## src/rtl/sobel_edge_packer.sv

```systemverilog
// Thresholds Sobel result magnitudes into edge flags and packs them LSB-first into 32-bit words.
// Optional edge counter is built when SOBEL_EDGE_COUNT_EN is defined.
module sobel_edge_packer #(
    parameter int WIDTH  = 256,
    parameter int HEIGHT = 256
) (
    input  logic        i_clk,
    input  logic        i_rst,
    input  logic [7:0]  i_thresh,
    input  logic        i_result_vld,
    input  logic [23:0] i_result_data,
    output logic        i_result_busy,
    output logic        o_edge_vld,
    output logic [31:0] o_edge_data,
    input  logic        o_edge_busy,
    output logic        o_frame_done,
    output logic [31:0] o_edge_count
);

    localparam int N     = WIDTH * HEIGHT;
    localparam int PIX_W = (N > 1) ? $clog2(N) : 1;
    localparam logic [PIX_W-1:0] LAST_PIX = PIX_W'(N - 1);

    typedef enum logic {FILL, HOLD} state_t;

    state_t           state;
    state_t           state_nxt;
    logic [31:0]      acc;
    logic [31:0]      out_reg;
    logic [4:0]       bit_cnt;
    logic [PIX_W-1:0] pix_cnt;
    logic             last_q;
    logic             frame_done;
    logic [7:0]       thr_q;

    logic             out_vld;
    logic             at_word_end;
    logic             accept;
    logic             drain;
    logic             complete;
    logic             flag;
    logic [7:0]       thr_use;
    logic [31:0]      word_nxt;
    logic             unused_data;

    assign unused_data = ^i_result_data[23:8];

    assign out_vld     = (state == HOLD);
    assign at_word_end = (bit_cnt == 5'd31) || (pix_cnt == LAST_PIX);
    // Busy depends only on registers and reset, so downstream stalls never reach upstream combinationally.
    assign i_result_busy = i_rst || (out_vld && at_word_end);

    assign accept   = i_result_vld && !i_result_busy;
    assign drain    = out_vld && !o_edge_busy;
    assign complete = accept && at_word_end;

    // Pixel 0 uses the live threshold; the rest of the frame uses the value latched with it.
    assign thr_use  = (pix_cnt == '0) ? i_thresh : thr_q;
    assign flag     = (i_result_data[7:0] >= thr_use);
    assign word_nxt = acc | (32'(flag) << bit_cnt);

    always_ff @(posedge i_clk) begin
        if (i_rst) begin
            state <= FILL;
        end else begin
            state <= state_nxt;
        end
    end

    always_comb begin
        state_nxt = state;
        case (state)
            FILL: begin
                if (complete) state_nxt = HOLD;
            end
            HOLD: begin
                if (complete)   state_nxt = HOLD;
                else if (drain) state_nxt = FILL;
            end
            default: state_nxt = FILL;
        endcase
    end

    always_ff @(posedge i_clk) begin
        if (i_rst) begin
            acc        <= '0;
            out_reg    <= '0;
            bit_cnt    <= '0;
            pix_cnt    <= '0;
            last_q     <= 1'b0;
            frame_done <= 1'b0;
            thr_q      <= '0;
        end else begin
            frame_done <= drain && last_q;
            if (accept) begin
                if (pix_cnt == '0) thr_q <= i_thresh;
                if (at_word_end) begin
                    out_reg <= word_nxt;
                    last_q  <= (pix_cnt == LAST_PIX);
                    acc     <= '0;
                    bit_cnt <= '0;
                end else begin
                    acc     <= word_nxt;
                    bit_cnt <= bit_cnt + 5'd1;
                end
                pix_cnt <= (pix_cnt == LAST_PIX) ? '0 : pix_cnt + 1'b1;
            end
        end
    end

    assign o_edge_vld   = out_vld;
    assign o_edge_data  = out_reg;
    assign o_frame_done = frame_done;

`ifdef SOBEL_EDGE_COUNT_EN
    logic [31:0] edge_cnt;

    // Restarts on pixel 0 (counting that pixel's own flag) and saturates at all-ones.
    always_ff @(posedge i_clk) begin
        if (i_rst) begin
            edge_cnt <= '0;
        end else if (accept) begin
            if (pix_cnt == '0)               edge_cnt <= 32'(flag);
            else if (flag && edge_cnt != '1) edge_cnt <= edge_cnt + 32'd1;
        end
    end

    assign o_edge_count = edge_cnt;
`else
    assign o_edge_count = '0;
`endif

endmodule

```

## config.mk

```make
export PLATFORM = ihp-sg13g2
export DESIGN_NAME = sobel_edge_packer
export DESIGN_NICKNAME = d
export VERILOG_FILES = /design/src/rtl/sobel_edge_packer.sv
export SDC_FILE = /design/constraint.sdc
export NUM_CORES = 1
export LEC_CHECK = 0
export BUFFER_PORTS_ARGS = -buffer_cell sg13g2_buf_4
export CAP_MARGIN = 20
export CORE_UTILIZATION = 61
export DETAILED_ROUTE_END_ITERATION = 10
export GPL_ROUTABILITY_DRIVEN = 1
export GPL_TIMING_DRIVEN = 0
export HOLD_SLACK_MARGIN = 0.05
export PLACE_DENSITY = 0.88
export SETUP_SLACK_MARGIN = 0.4
export SYNTH_ARGS = -nofsm -noshare
export SYNTH_HDL_FRONTEND = slang
export SYNTH_SLANG_ARGS = --single-unit
```

## constraint.sdc

```tcl
create_clock -name i_clk -period 4.15 [get_ports i_clk]
set_input_delay 0.83 -clock i_clk [delete_from_list [all_inputs] [get_ports i_clk]]
set_output_delay 0.83 -clock i_clk [all_outputs]
set_load 0.03 [all_outputs]
```

==> impl_results.md, run 1 <==
* Outcome: finished, violations left
* Failing checks: fanout limit
* Hold crit path type: reg2reg
* H-Tree Depth at 4
* Post-synth top area share at 0.504
* WS Path Type: in2out
* Crit path time final at 2.89 ns
* Slew Limit Fails at 0
* Largest net degree at the start of global routing at 17
* Grt ovf at 0
* Final Cycle Share at 0.697
* CTS buffer count at 17
* Total detailed-routing wirelength at 20000 um
* Max IR drop VDD at 3180 uV
* Area delta synth->final at 24.4%
* Clock Latency Late Sink at 0.34 ns
* Via count at 4709
* HPWL Detailed at 15700 um
* Crit-path max FO at 8
* Share of post-route cells with drive strength above 1 at 0.111
* Sequential power share at 0.656
* Vias per cell at 5.79
* Comb pwr share at 0.077
* Top FF cell, synth: dfrbpq_1
* Net Sw Frac at 0.168
* Nets at 852
* Clock Sinks at 96
* Total Routing Usage GR at 0.110
* Clock power frac at 0.267
* CP startpoint kind: input port
* Setup TNS at 0 ns
* Syn. warnings at 1
* PwrDens at 166 mW/mm^2
* Final instance area at 0.0116 mm^2
* Cells after Synth at 590
* Num ports at 103
* Die X at 159 um
* Int Pwr at 1610 uW
* # diodes at 0
* Final setup viols at 0
* CP Capture Type: primary output
* CTS tree: done
* Worst EP required at 3.32 ns
* Syn Area/Cell at 15.8 um^2
* # DRC at 0
* IO Port Bufs at 53
* Slew @ Worst Pin at 0.303 ns
* Biggest area consumer among synthesized cells: dfrbpq_1
* Root buffer cell: buf_4
* RSZ-0062 raised after global routing: no
* Max-cap check violation count at 0
* First-pass GRT wire length at 32100 um
* Data arrival, critical path at 2.06 ns
* Site Rows at 32
* WL/cell at 24.6 um
* Vias in the first global route at 4687
* GPL Wtd Cong at 0.519
* Syn Std Cell Area at 0.00932 mm^2
* DP Cell Count at 797
* Metal4 WL at 1170 um
* Core area at 0.0149 mm^2
* Fill cell total of the finished layout at 632
* Leakage at 0.280 uW
* Hold_buf cts at 0
* Initial core utilization at 0.625
* DR WL Metal3 at 8370 um
* Metal2 wire length at 10400 um
* Slew headroom at 0.879
* DRT antenna net count at 0
* Fmax at 346 MHz
* Final core utilization at 0.777
* Distinct cells, synth at 32
* CTS Buffer Depth at 2
* Post-DP Area at 0.0112 mm^2
* P_sw at 325 uW
* Most frequent cell after synthesis: dfrbpq_1
* Die Y at 159 um
* 1st-iter DRT viols at 356
* Setup Buffers After CTS at 0
* Full die area at 0.0252 mm^2
* Final Skew at 0.00715 ns
* Min-delay src: acc[31]
* Top post-synthesis cells by count: dfrbpq_1 (96), o21ai_1 (75), nand2_1 (65), buf_1 (59), inv_1 (40)
* Worst Setup SP: i_rst
* Reg clk slew, reported paths at 0.04 ns
* Sequential area share after synthesis at 0.504
* Post-CTS resize count at 0
* Initial antenna violation count at 0
* Reg2reg start: pix_cnt[2]
* Num tapcells at 0
* First-pass DRT Iterations at 5
* Synth top area cells: dfrbpq_1 (50%), o21ai_1 (7.3%), nand2_1 (5.1%)
* Final std cells w/o fill at 814
* Final hold viol count at 0
* Max-fanout violation count at 1
* Post-synthesis register bit count at 96
## critical path, cell delays in order
cell	delay, ns
buf_1	0.15
inv_1	0.11
buf_1	0.13
buf_1	0.22
buf_1	0.19
buf_1	0.22
nand2_1	0.10
buf_4	0.11
## cell type report
type,count,area [um^2],area share
inverters,40,218,0.0188
multi-input cells,379,3690,0.318
flip-flops and latches,96,4700,0.405
plain buffers,73,699,0.0602
tie cells,128,929,0.0801
repair buffers,81,973,0.0838
clock buffers,17,392,0.0338
## flip-flops by register name, summed over array words and instances (netlist names)
name	flops
o_edge_vld	1
last_q	1
o_frame_done	1
bit_cnt	5
acc	32
pix_cnt	16
o_edge_data	32
thr_q	8
## worst paths after layout
| path | end | slack, ns | cells past startpoint |
|---|---|---|---|
| setup / recovery | i_result_busy | 1.26 | 8 |
| hold / removal | acc[31] | 0.27 | 1 |
| setup reg to reg | acc[18] | 1.78 | 12 |
| hold reg to reg | acc[31] | 0.27 | 1 |
## per-layer routing
| layer | up-vias | share of wire | GRT usage |
|---|---|---|---|
| Metal5 | - | 0.00015 | 0 |
| Metal4 | 2 | 0.059 | 0.00303 |
| Metal3 | 217 | 0.42 | 0.164 |
| Metal2 | 2115 | 0.52 | 0.288 |
| Metal1 | 2375 | - | - |
## kinds of logic after synthesis
family / Yosys count / synth area share
muxes: 14 / 0.0272
other: 2 / 0.00156
and+or+nand+nor: 219 / 0.210
AOI/OAI and AO/OA: 132 / 0.137
DFF: 96 / 0.504
buffers and inverters: 113 / 0.0983
xor gates and xnor gates: 14 / 0.0218
## through the flow
stage / hold WS (ns) / setup slack, ns / power [uW]
after floorplan: 0.252 / 1.81 / 1380
after global placement: 0.263 / 1.46 / 1410
after detailed placement: 0.266 / 1.25 / 1420
after CTS: 0.277 / 1.25 / 1930
after global routing: 0.286 / 1.14 / 1990
final: 0.273 / 1.26 / 1930
## power by group through the flow
stage	Combinational [uW]	Clock (uW)	Sequential [uW]
after global routing	161	561	1270
final	148	516	1270
after detailed placement	141	0	1280
after global placement	130	0	1280
after CTS	142	525	1270
after floorplan	101	0	1280
## placed cells by master (no fill, tap or decap)
| master | Yosys | final |
|---|---|---|
| buf_4 | 5 | 59 |
| tielo | 1 | 32 |
| nand2b_1 | 12 | 12 |
| a221oi_1 | 8 | 8 |
| nand2_1 | 65 | 65 |
| and2_1 | 9 | 9 |
| and3_1 | 5 | 5 |
| a22oi_1 | 7 | 7 |
| a21oi_1 | 36 | 36 |
| o21ai_1 | 75 | 75 |
| buf_16 | 2 | 2 |
| nand4_1 | 8 | 8 |
| nor4_2 | 4 | 4 |
| nand3_1 | 23 | 23 |
| nor2_1 | 30 | 30 |
| buf_2 | 4 | 4 |
| or2_1 | 1 | 1 |
| nand3b_1 | 3 | 3 |
| nor3_2 | 2 | 2 |
| xnor2_1 | 9 | 9 |
| buf_1 | 59 | 87 |
| dfrbpq_1 | 96 | 96 |
| nor4_1 | 6 | 6 |
| a21o_1 | 6 | 6 |
| nor2b_1 | 13 | 13 |
| mux2_1 | 14 | 14 |
| xor2_1 | 5 | 5 |
| nor3_1 | 34 | 34 |
| tiehi | 1 | 96 |
| buf_8 | 3 | 19 |
| inv_1 | 40 | 40 |
| and4_1 | 4 | 4 |
Note: power is estimated with default switching activity, not from simulation.
==> run 2: changes to the inputs <==
--- a/config.mk
+++ b/config.mk
@@ -7,12 +7,12 @@
 export LEC_CHECK = 0
 export BUFFER_PORTS_ARGS = -buffer_cell sg13g2_buf_4
 export CAP_MARGIN = 20
-export CORE_UTILIZATION = 61
+export CORE_UTILIZATION = 51
 export DETAILED_ROUTE_END_ITERATION = 10
 export GPL_ROUTABILITY_DRIVEN = 1
 export GPL_TIMING_DRIVEN = 0
 export HOLD_SLACK_MARGIN = 0.05
-export PLACE_DENSITY = 0.88
+export PLACE_DENSITY = 0.78
 export SETUP_SLACK_MARGIN = 0.4
 export SYNTH_ARGS = -nofsm -noshare
 export SYNTH_HDL_FRONTEND = slang
==> constraint.sdc (replaced) <==
create_clock -name i_clk -period 2.4 [get_ports i_clk]
set_input_delay 0.48 -clock i_clk [delete_from_list [all_inputs] [get_ports i_clk]]
set_output_delay 0.48 -clock i_clk [all_outputs]
set_load 0.03 [all_outputs]
==> run 2 against run 1 <==
Effect of this change:
- the flow still finishes with violations (fanout limit)
- sequential share of layout area fell by 0.53 points
- clock skew fell by 0.00081 ns
- worst setup slack lost 0.76 ns
- sequential power increased by 72%
- critical path type is now reg2reg
- largest cell class unchanged
- highest routed layer unchanged
==> impl_results.md, run 2 (synthesis gave the netlist of run 1 again) <==
* Worst EP required at 2.59 ns (-0.73 ns)
* CTS tree: done
* Topmost layer with routed signal wires: Metal5
* Clock power frac at 0.268 (about the same)
* Final hold viol count at 0 (unchanged)
* DP Cell Count at 797 (unchanged)
* Max-fanout violation count at 1 (unchanged)
* Vias per cell at 5.62 (-2.8%)
* Initial core utilization at 0.522 (-0.102)
* Final std cells w/o fill at 823 (+1.1%)
* Num tapcells at 0 (unchanged)
* Sequential power share at 0.654 (-0.002)
* Slew @ Worst Pin at 0.296 ns (-0.00766 ns)
* First-pass GRT wire length at 31200 um (-2.9%)
* Root buffer cell: buf_4
* Most used cell, CP: buf_4
* RSZ-0062 raised after global routing: yes
* Crit-path max FO at 8 (unchanged)
* Commonest non-fill, non-tap cell in the layout: tiehi
* Leakage at 0.443 uW (+58%)
* 1st-iter DRT viols at 272 (-24%)
* Commonest non-fill, non-tap cells in the layout: tiehi (96), dfrbpq_1 (90), buf_1 (82)
* Metal4 WL at 721 um (-38%)
* IO Port Bufs at 53 (unchanged)
* # DRC at 0 (unchanged)
* Crit path time final at 1.90 ns
* Clock Sinks at 96 (unchanged)
* CP delay by family, top: buffers and inverters
* Site Rows at 35 (+9.4%)
* CTS buffer count at 17 (unchanged)
* Final setup viols at 0 (unchanged)
* Largest net degree at the start of global routing at 17 (unchanged)
* CP Capture Type: flip-flop
* CTS Buffer Depth at 2 (unchanged)
* DRT antenna net count at 0 (unchanged)
* Max-cap check violation count at 0 (unchanged)
* Comb pwr share at 0.078 (about the same)
* Failing checks: fanout limit
* Clock Latency Late Sink at 0.33 ns (about the same)
* WS Path Type: reg2reg
* Total detailed-routing wirelength at 19800 um (-0.96%)
* Die Y at 170 um (+7.3%)
* GPL Wtd Cong at 0.493 (-5.1%)
* Reg clk slew, reported paths at 0.04 ns (about the same)
* Nets at 861 (+1.1%)
* Hold_buf cts at 0 (unchanged)
* Share of post-route cells with drive strength above 1 at 0.135 (+0.0243)
* H-Tree Depth at 4 (unchanged)
* Setup TNS at 0 ns (unchanged)
* P_sw at 565 uW (+74%)
* Num ports at 103 (unchanged)
* Metal2 wire length at 10300 um (-1.8%)
* Core area at 0.0178 mm^2 (+20%)
* CP startpoint kind: flip-flop
* Area delta synth->final at 26.4%
* First-pass DRT Iterations at 4 (-1)
* Total Routing Usage GR at 0.0944 (-0.0155)
* Hold crit path type: reg2reg
* DR WL Metal3 at 8810 um (+5.2%)
* PwrDens at 284 mW/mm^2 (+71%)
* Slowest cell on crit path: dfrbpq_1
* Slew headroom at 0.882 (+0.00306)
* Int Pwr at 2790 uW (+74%)
* Die X at 170 um (+7.3%)
* Final Cycle Share at 0.791
* Outcome: finished, violations left
* Slew Limit Fails at 0 (unchanged)
* Grt ovf at 0 (unchanged)
* Net Sw Frac at 0.169 (+0.000247)
* WL/cell at 24.1 um (-2.0%)
* Via count at 4628 (-1.7%)
* Critical path's largest stage delay at 0.24 ns (+0.02 ns)
* Fmax at 527 MHz
* Initial antenna violation count at 0 (unchanged)
* WP buf/inv at 7 (unchanged)
* Fill cell total of the finished layout at 906 (+43%)
* Final Skew at 0.00634 ns (-0.000809 ns)
* Vias in the first global route at 4714 (+0.58%)
* Critical-path cell list: nor4_2 -> nand4_1 -> buf_2 -> buf_4 -> buf_4 -> nor3_2 -> nor3_1 -> o21ai_1 -> buf_2 -> a22oi_1 -> buf_8 -> buf_16 -> buf_4 -> o21ai_1
* Data arrival, critical path at 2.09 ns (+0.03 ns)
* Max IR drop VDD at 4940 uV (+55%)
* Full die area at 0.0290 mm^2 (+15%)
* # diodes at 0 (unchanged)
* HPWL Detailed at 15300 um (-2.6%)
run 2: cell types whose count changed in the layout (fill, tap and decap cells not counted), sizes merged:
cell,delta
buf,+9
run 2: timing repair:
| item | CTS | global route |
|---|---|---|
| gates resized for setup | 9 | 22 |
| pin swaps | 2 | 10 |
| hold endpoints to repair | 0 | 0 |
| setup endpoints to repair | 41 | 44 |
| setup buffers | 3 | 6 |
run 2: path summary, 6_finish.rpt:
check,from,to,slack (ns),cells after the start
setup reg to reg,pix_cnt[8],acc[27],0.50,14
hold reg to reg,acc[31],acc[31],0.27,1
hold / removal,acc[31],acc[31],0.27,1
setup / recovery,pix_cnt[8],acc[27],0.50,14
run 2: through the flow:
step                setup slack (ns)   util  total power [uW]  cell area, um^2  hold WS, ns
finish                         0.503  0.660              3350            11800        0.273
global route                   0.395  0.660              3450            11800        0.243
CTS                            0.403  0.653              3350            11700        0.255
detailed placement             0.125  0.628              2460            11200        0.266
global placement               0.397  0.617              2440            11000        0.264
floorplan                      0.758      -              2390            10200        0.252
run 2: power by group through the flow:
stage / logic, uW / registers (uW) / clock network (uW)
3_3_place_gp: 226 / 2210 / 0
2_1_floorplan: 175 / 2210 / 0
5_1_grt: 288 / 2190 / 974
3_5_place_dp: 243 / 2220 / 0
4_1_cts: 250 / 2190 / 912
6_report: 263 / 2190 / 897
run 2: per-layer routing:
layer / vias to the layer above / GRT usage
Metal1: 2390 / -
Metal2: 2097 / 0.234
Metal3: 137 / 0.151
Metal4: 4 / 0.00157
Metal5: - / 0
run 2: layout make-up:
cell class	instances	area (um^2)	share of cell area
Multi-Input combinational cell	379	3690	0.313
Inverter	40	218	0.0185
Timing Repair Buffer	90	1110	0.0939
Buffer	73	731	0.0621
Tie cell	128	929	0.0788
Sequential cell	96	4710	0.400
Clock buffer	17	392	0.0333
==> run 3: changes to the inputs <==
==> constraint.sdc (replaced) <==
create_clock -name i_clk -period 1.6 [get_ports i_clk]
set_input_delay 0.32 -clock i_clk [delete_from_list [all_inputs] [get_ports i_clk]]
set_output_delay 0.32 -clock i_clk [all_outputs]
set_load 0.03 [all_outputs]
==> run 3 against run 2 <==
Effect of this change:
- the flow finishes with violations (fanout limit, setup timing)
- final cell count grew 8.5%
- die area unchanged
- critical path depth increased by 1
- global-route usage increased by 1.0 points
- combinational power increased by 100%
- routed wire length up 12%
- hold slack lost 0.16 ns
- critical path type unchanged
- largest cell class unchanged
==> impl_results.md, run 3 (synthesis gave the netlist of run 1 again) <==
* Outcome: finished, violations left
* Failing checks: fanout limit, setup timing
* Slew headroom at 0.852 (-0.0301)
* Setup TNS at -18.83 ns (-18.83 ns)
* DRT antenna net count at 0 (unchanged)
* Crit-path max FO at 8 (unchanged)
* Hold_buf cts at 0 (unchanged)
* CTS Buffer Depth at 2 (unchanged)
* Die Y at 170 um (unchanged)
* Max-cap check violation count at 0 (unchanged)
* Initial antenna violation count at 0 (unchanged)
* GPL Wtd Cong at 0.477 (-3.1%)
* Topmost layer with routed signal wires: Metal5
* Root buffer cell: buf_4
* Area of the multi-input gates at 0.00381 mm^2 (+3.3%)
* # DRC at 0 (unchanged)
* IO Port Bufs at 53 (unchanged)
* CP startpoint kind: flip-flop
* FF/Latch Area at 0.00472 mm^2 (+0.12%)
* Metal2 wire length at 11800 um (+15%)
* Final std cells w/o fill at 893 (+8.5%)
* CP Capture Type: flip-flop
* Largest net degree at the start of global routing at 17 (unchanged)
* HPWL Detailed at 15600 um (+2.0%)
* CTS tree: done
* Max-fanout violation count at 1 (unchanged)
* Data arrival, critical path at 2.10 ns (about the same)
* Grt ovf at 0 (unchanged)
* First-pass GRT wire length at 34100 um (+9.5%)
* Worst setup margin at -0.306 ns (-0.809 ns)
* Final core utilization at 0.746 (+0.0852)
* Final setup viols at 91 (+91)
* WL/cell at 24.8 um (+3.0%)
* Total detailed-routing wirelength at 22100 um (+12%)
* Clock Latency Late Sink at 0.34 ns (about the same)
* Num ports at 103 (unchanged)
* Leakage at 0.401 uW (-9.3%)
* Initial core utilization at 0.522 (unchanged)
* Slew Limit Fails at 0 (unchanged)
* Share of post-route cells with drive strength above 1 at 0.197 (+0.0622)
* Vias per cell at 5.62 (about the same)
* PwrDens at 398 mW/mm^2 (+40%)
* Reg clk slew, reported paths at 0.04 ns (about the same)
* First-pass DRT Iterations at 5 (+1)
* Final instance area at 0.0133 mm^2 (+13%)
* Final Cycle Share at 1.19 (+0.401)
* Vias in the first global route at 4909 (+4.1%)
* Slew @ Worst Pin at 0.371 ns (+0.0755 ns)
* Total Routing Usage GR at 0.105 (+0.0105)
* Num tapcells at 0 (unchanged)
* Post-DP Area at 0.0115 mm^2 (+2.2%)
* Clock Sinks at 96 (unchanged)
* Worst EP required at 1.79 ns (-0.80 ns)
* Metal4 WL at 1350 um (+88%)
* Core area at 0.0178 mm^2 (unchanged)
* Commonest non-fill, non-tap cells in the layout: buf_1 (112), tiehi (96), dfrbpq_1 (87)
* Nets at 917 (+6.5%)
* Fmax at 525 MHz (-0.45%)
* Final hold slack at 0.111 ns (-0.162 ns)
* Max IR drop VDD at 10100 uV (+110%)
* # diodes at 0 (unchanged)
* Final Skew at 0.00604 ns (-0.000308 ns)
* RSZ-0062 raised after global routing: yes
* Crit path time final at 1.91 ns (+0.00856 ns)
* Site Rows at 35 (unchanged)
* 1st-iter DRT viols at 481 (+77%)
* Full die area at 0.0290 mm^2 (unchanged)
* DP Cell Count at 797 (unchanged)
* Hold crit path type: in2reg
* Die X at 170 um (unchanged)
* Area delta synth->final at 42.7%
* Fill cell total of the finished layout at 712 (-21%)
* DR WL Metal3 at 9000 um (+2.1%)
* CTS buffer count at 17 (unchanged)
* Commonest non-fill, non-tap cell in the layout: buf_1
* Final hold viol count at 0 (unchanged)
* WS Path Type: reg2reg
* H-Tree Depth at 4 (unchanged)
* Via count at 5018 (+8.4%)
[run 3: path summary, 6_finish.rpt]
path / cells past startpoint / end / start / slack, ns
worst max register to register: 15 / o_edge_data[22] / pix_cnt[8] / -0.31
worst min register to register: 2 / o_frame_done / last_q / 0.28
worst min-delay path: 2 / o_frame_done / o_edge_busy / 0.11
worst max-delay path: 15 / o_edge_data[22] / pix_cnt[8] / -0.31
[run 3: metrics by stage]
step	setup slack [ns]	power (uW)
global placement	-0.260	3680
global route	-0.436	5460
detailed placement	-0.639	3700
floorplan	0.133	3600
finish	-0.306	5300
CTS	-0.255	5270
[run 3: metal layers]
metal   global-route usage  vias to the layer above
Metal1                   -                     2518
Metal3               0.151                      244
Metal2               0.280                     2253
Metal4             0.00314                        3
Metal5                   0                        -
[run 3: critical path, stage by stage (launching register included)]
cell and delay (ns):
dfrbpq_2 0.22, nor4_2 0.20, nand4_1 0.16, buf_2 0.12
buf_1 0.07, buf_4 0.07, buf_4 0.09, nor3_2 0.09
nor3_1 0.06, o21ai_1 0.09, buf_2 0.11, a22oi_1 0.09
buf_8 0.12, buf_16 0.07, buf_16 0.07, o21ai_1 0.11
[run 3: final cells by class]
cell class | instances | share of cell area
inverter | 40 | 0.0164
timing repair buffer | 146 | 0.163
buffer | 73 | 0.0721
multi-input combinational | 379 | 0.287
clock buffer | 31 | 0.0371
sequential | 96 | 0.355
tie | 128 | 0.0698
[run 3: report_power, final]
group / switching, uW / internal, uW / total (uW)
combinational: 278 / 258 / 535
clock: 626 / 853 / 1480
sequential: 9.54 / 3280 / 3290
[run 3: repair_timing]
action,CTS,global route
gates resized for setup,84,16
setup endpoints to repair,96,96
setup buffers,49,16
pin swaps,44,26
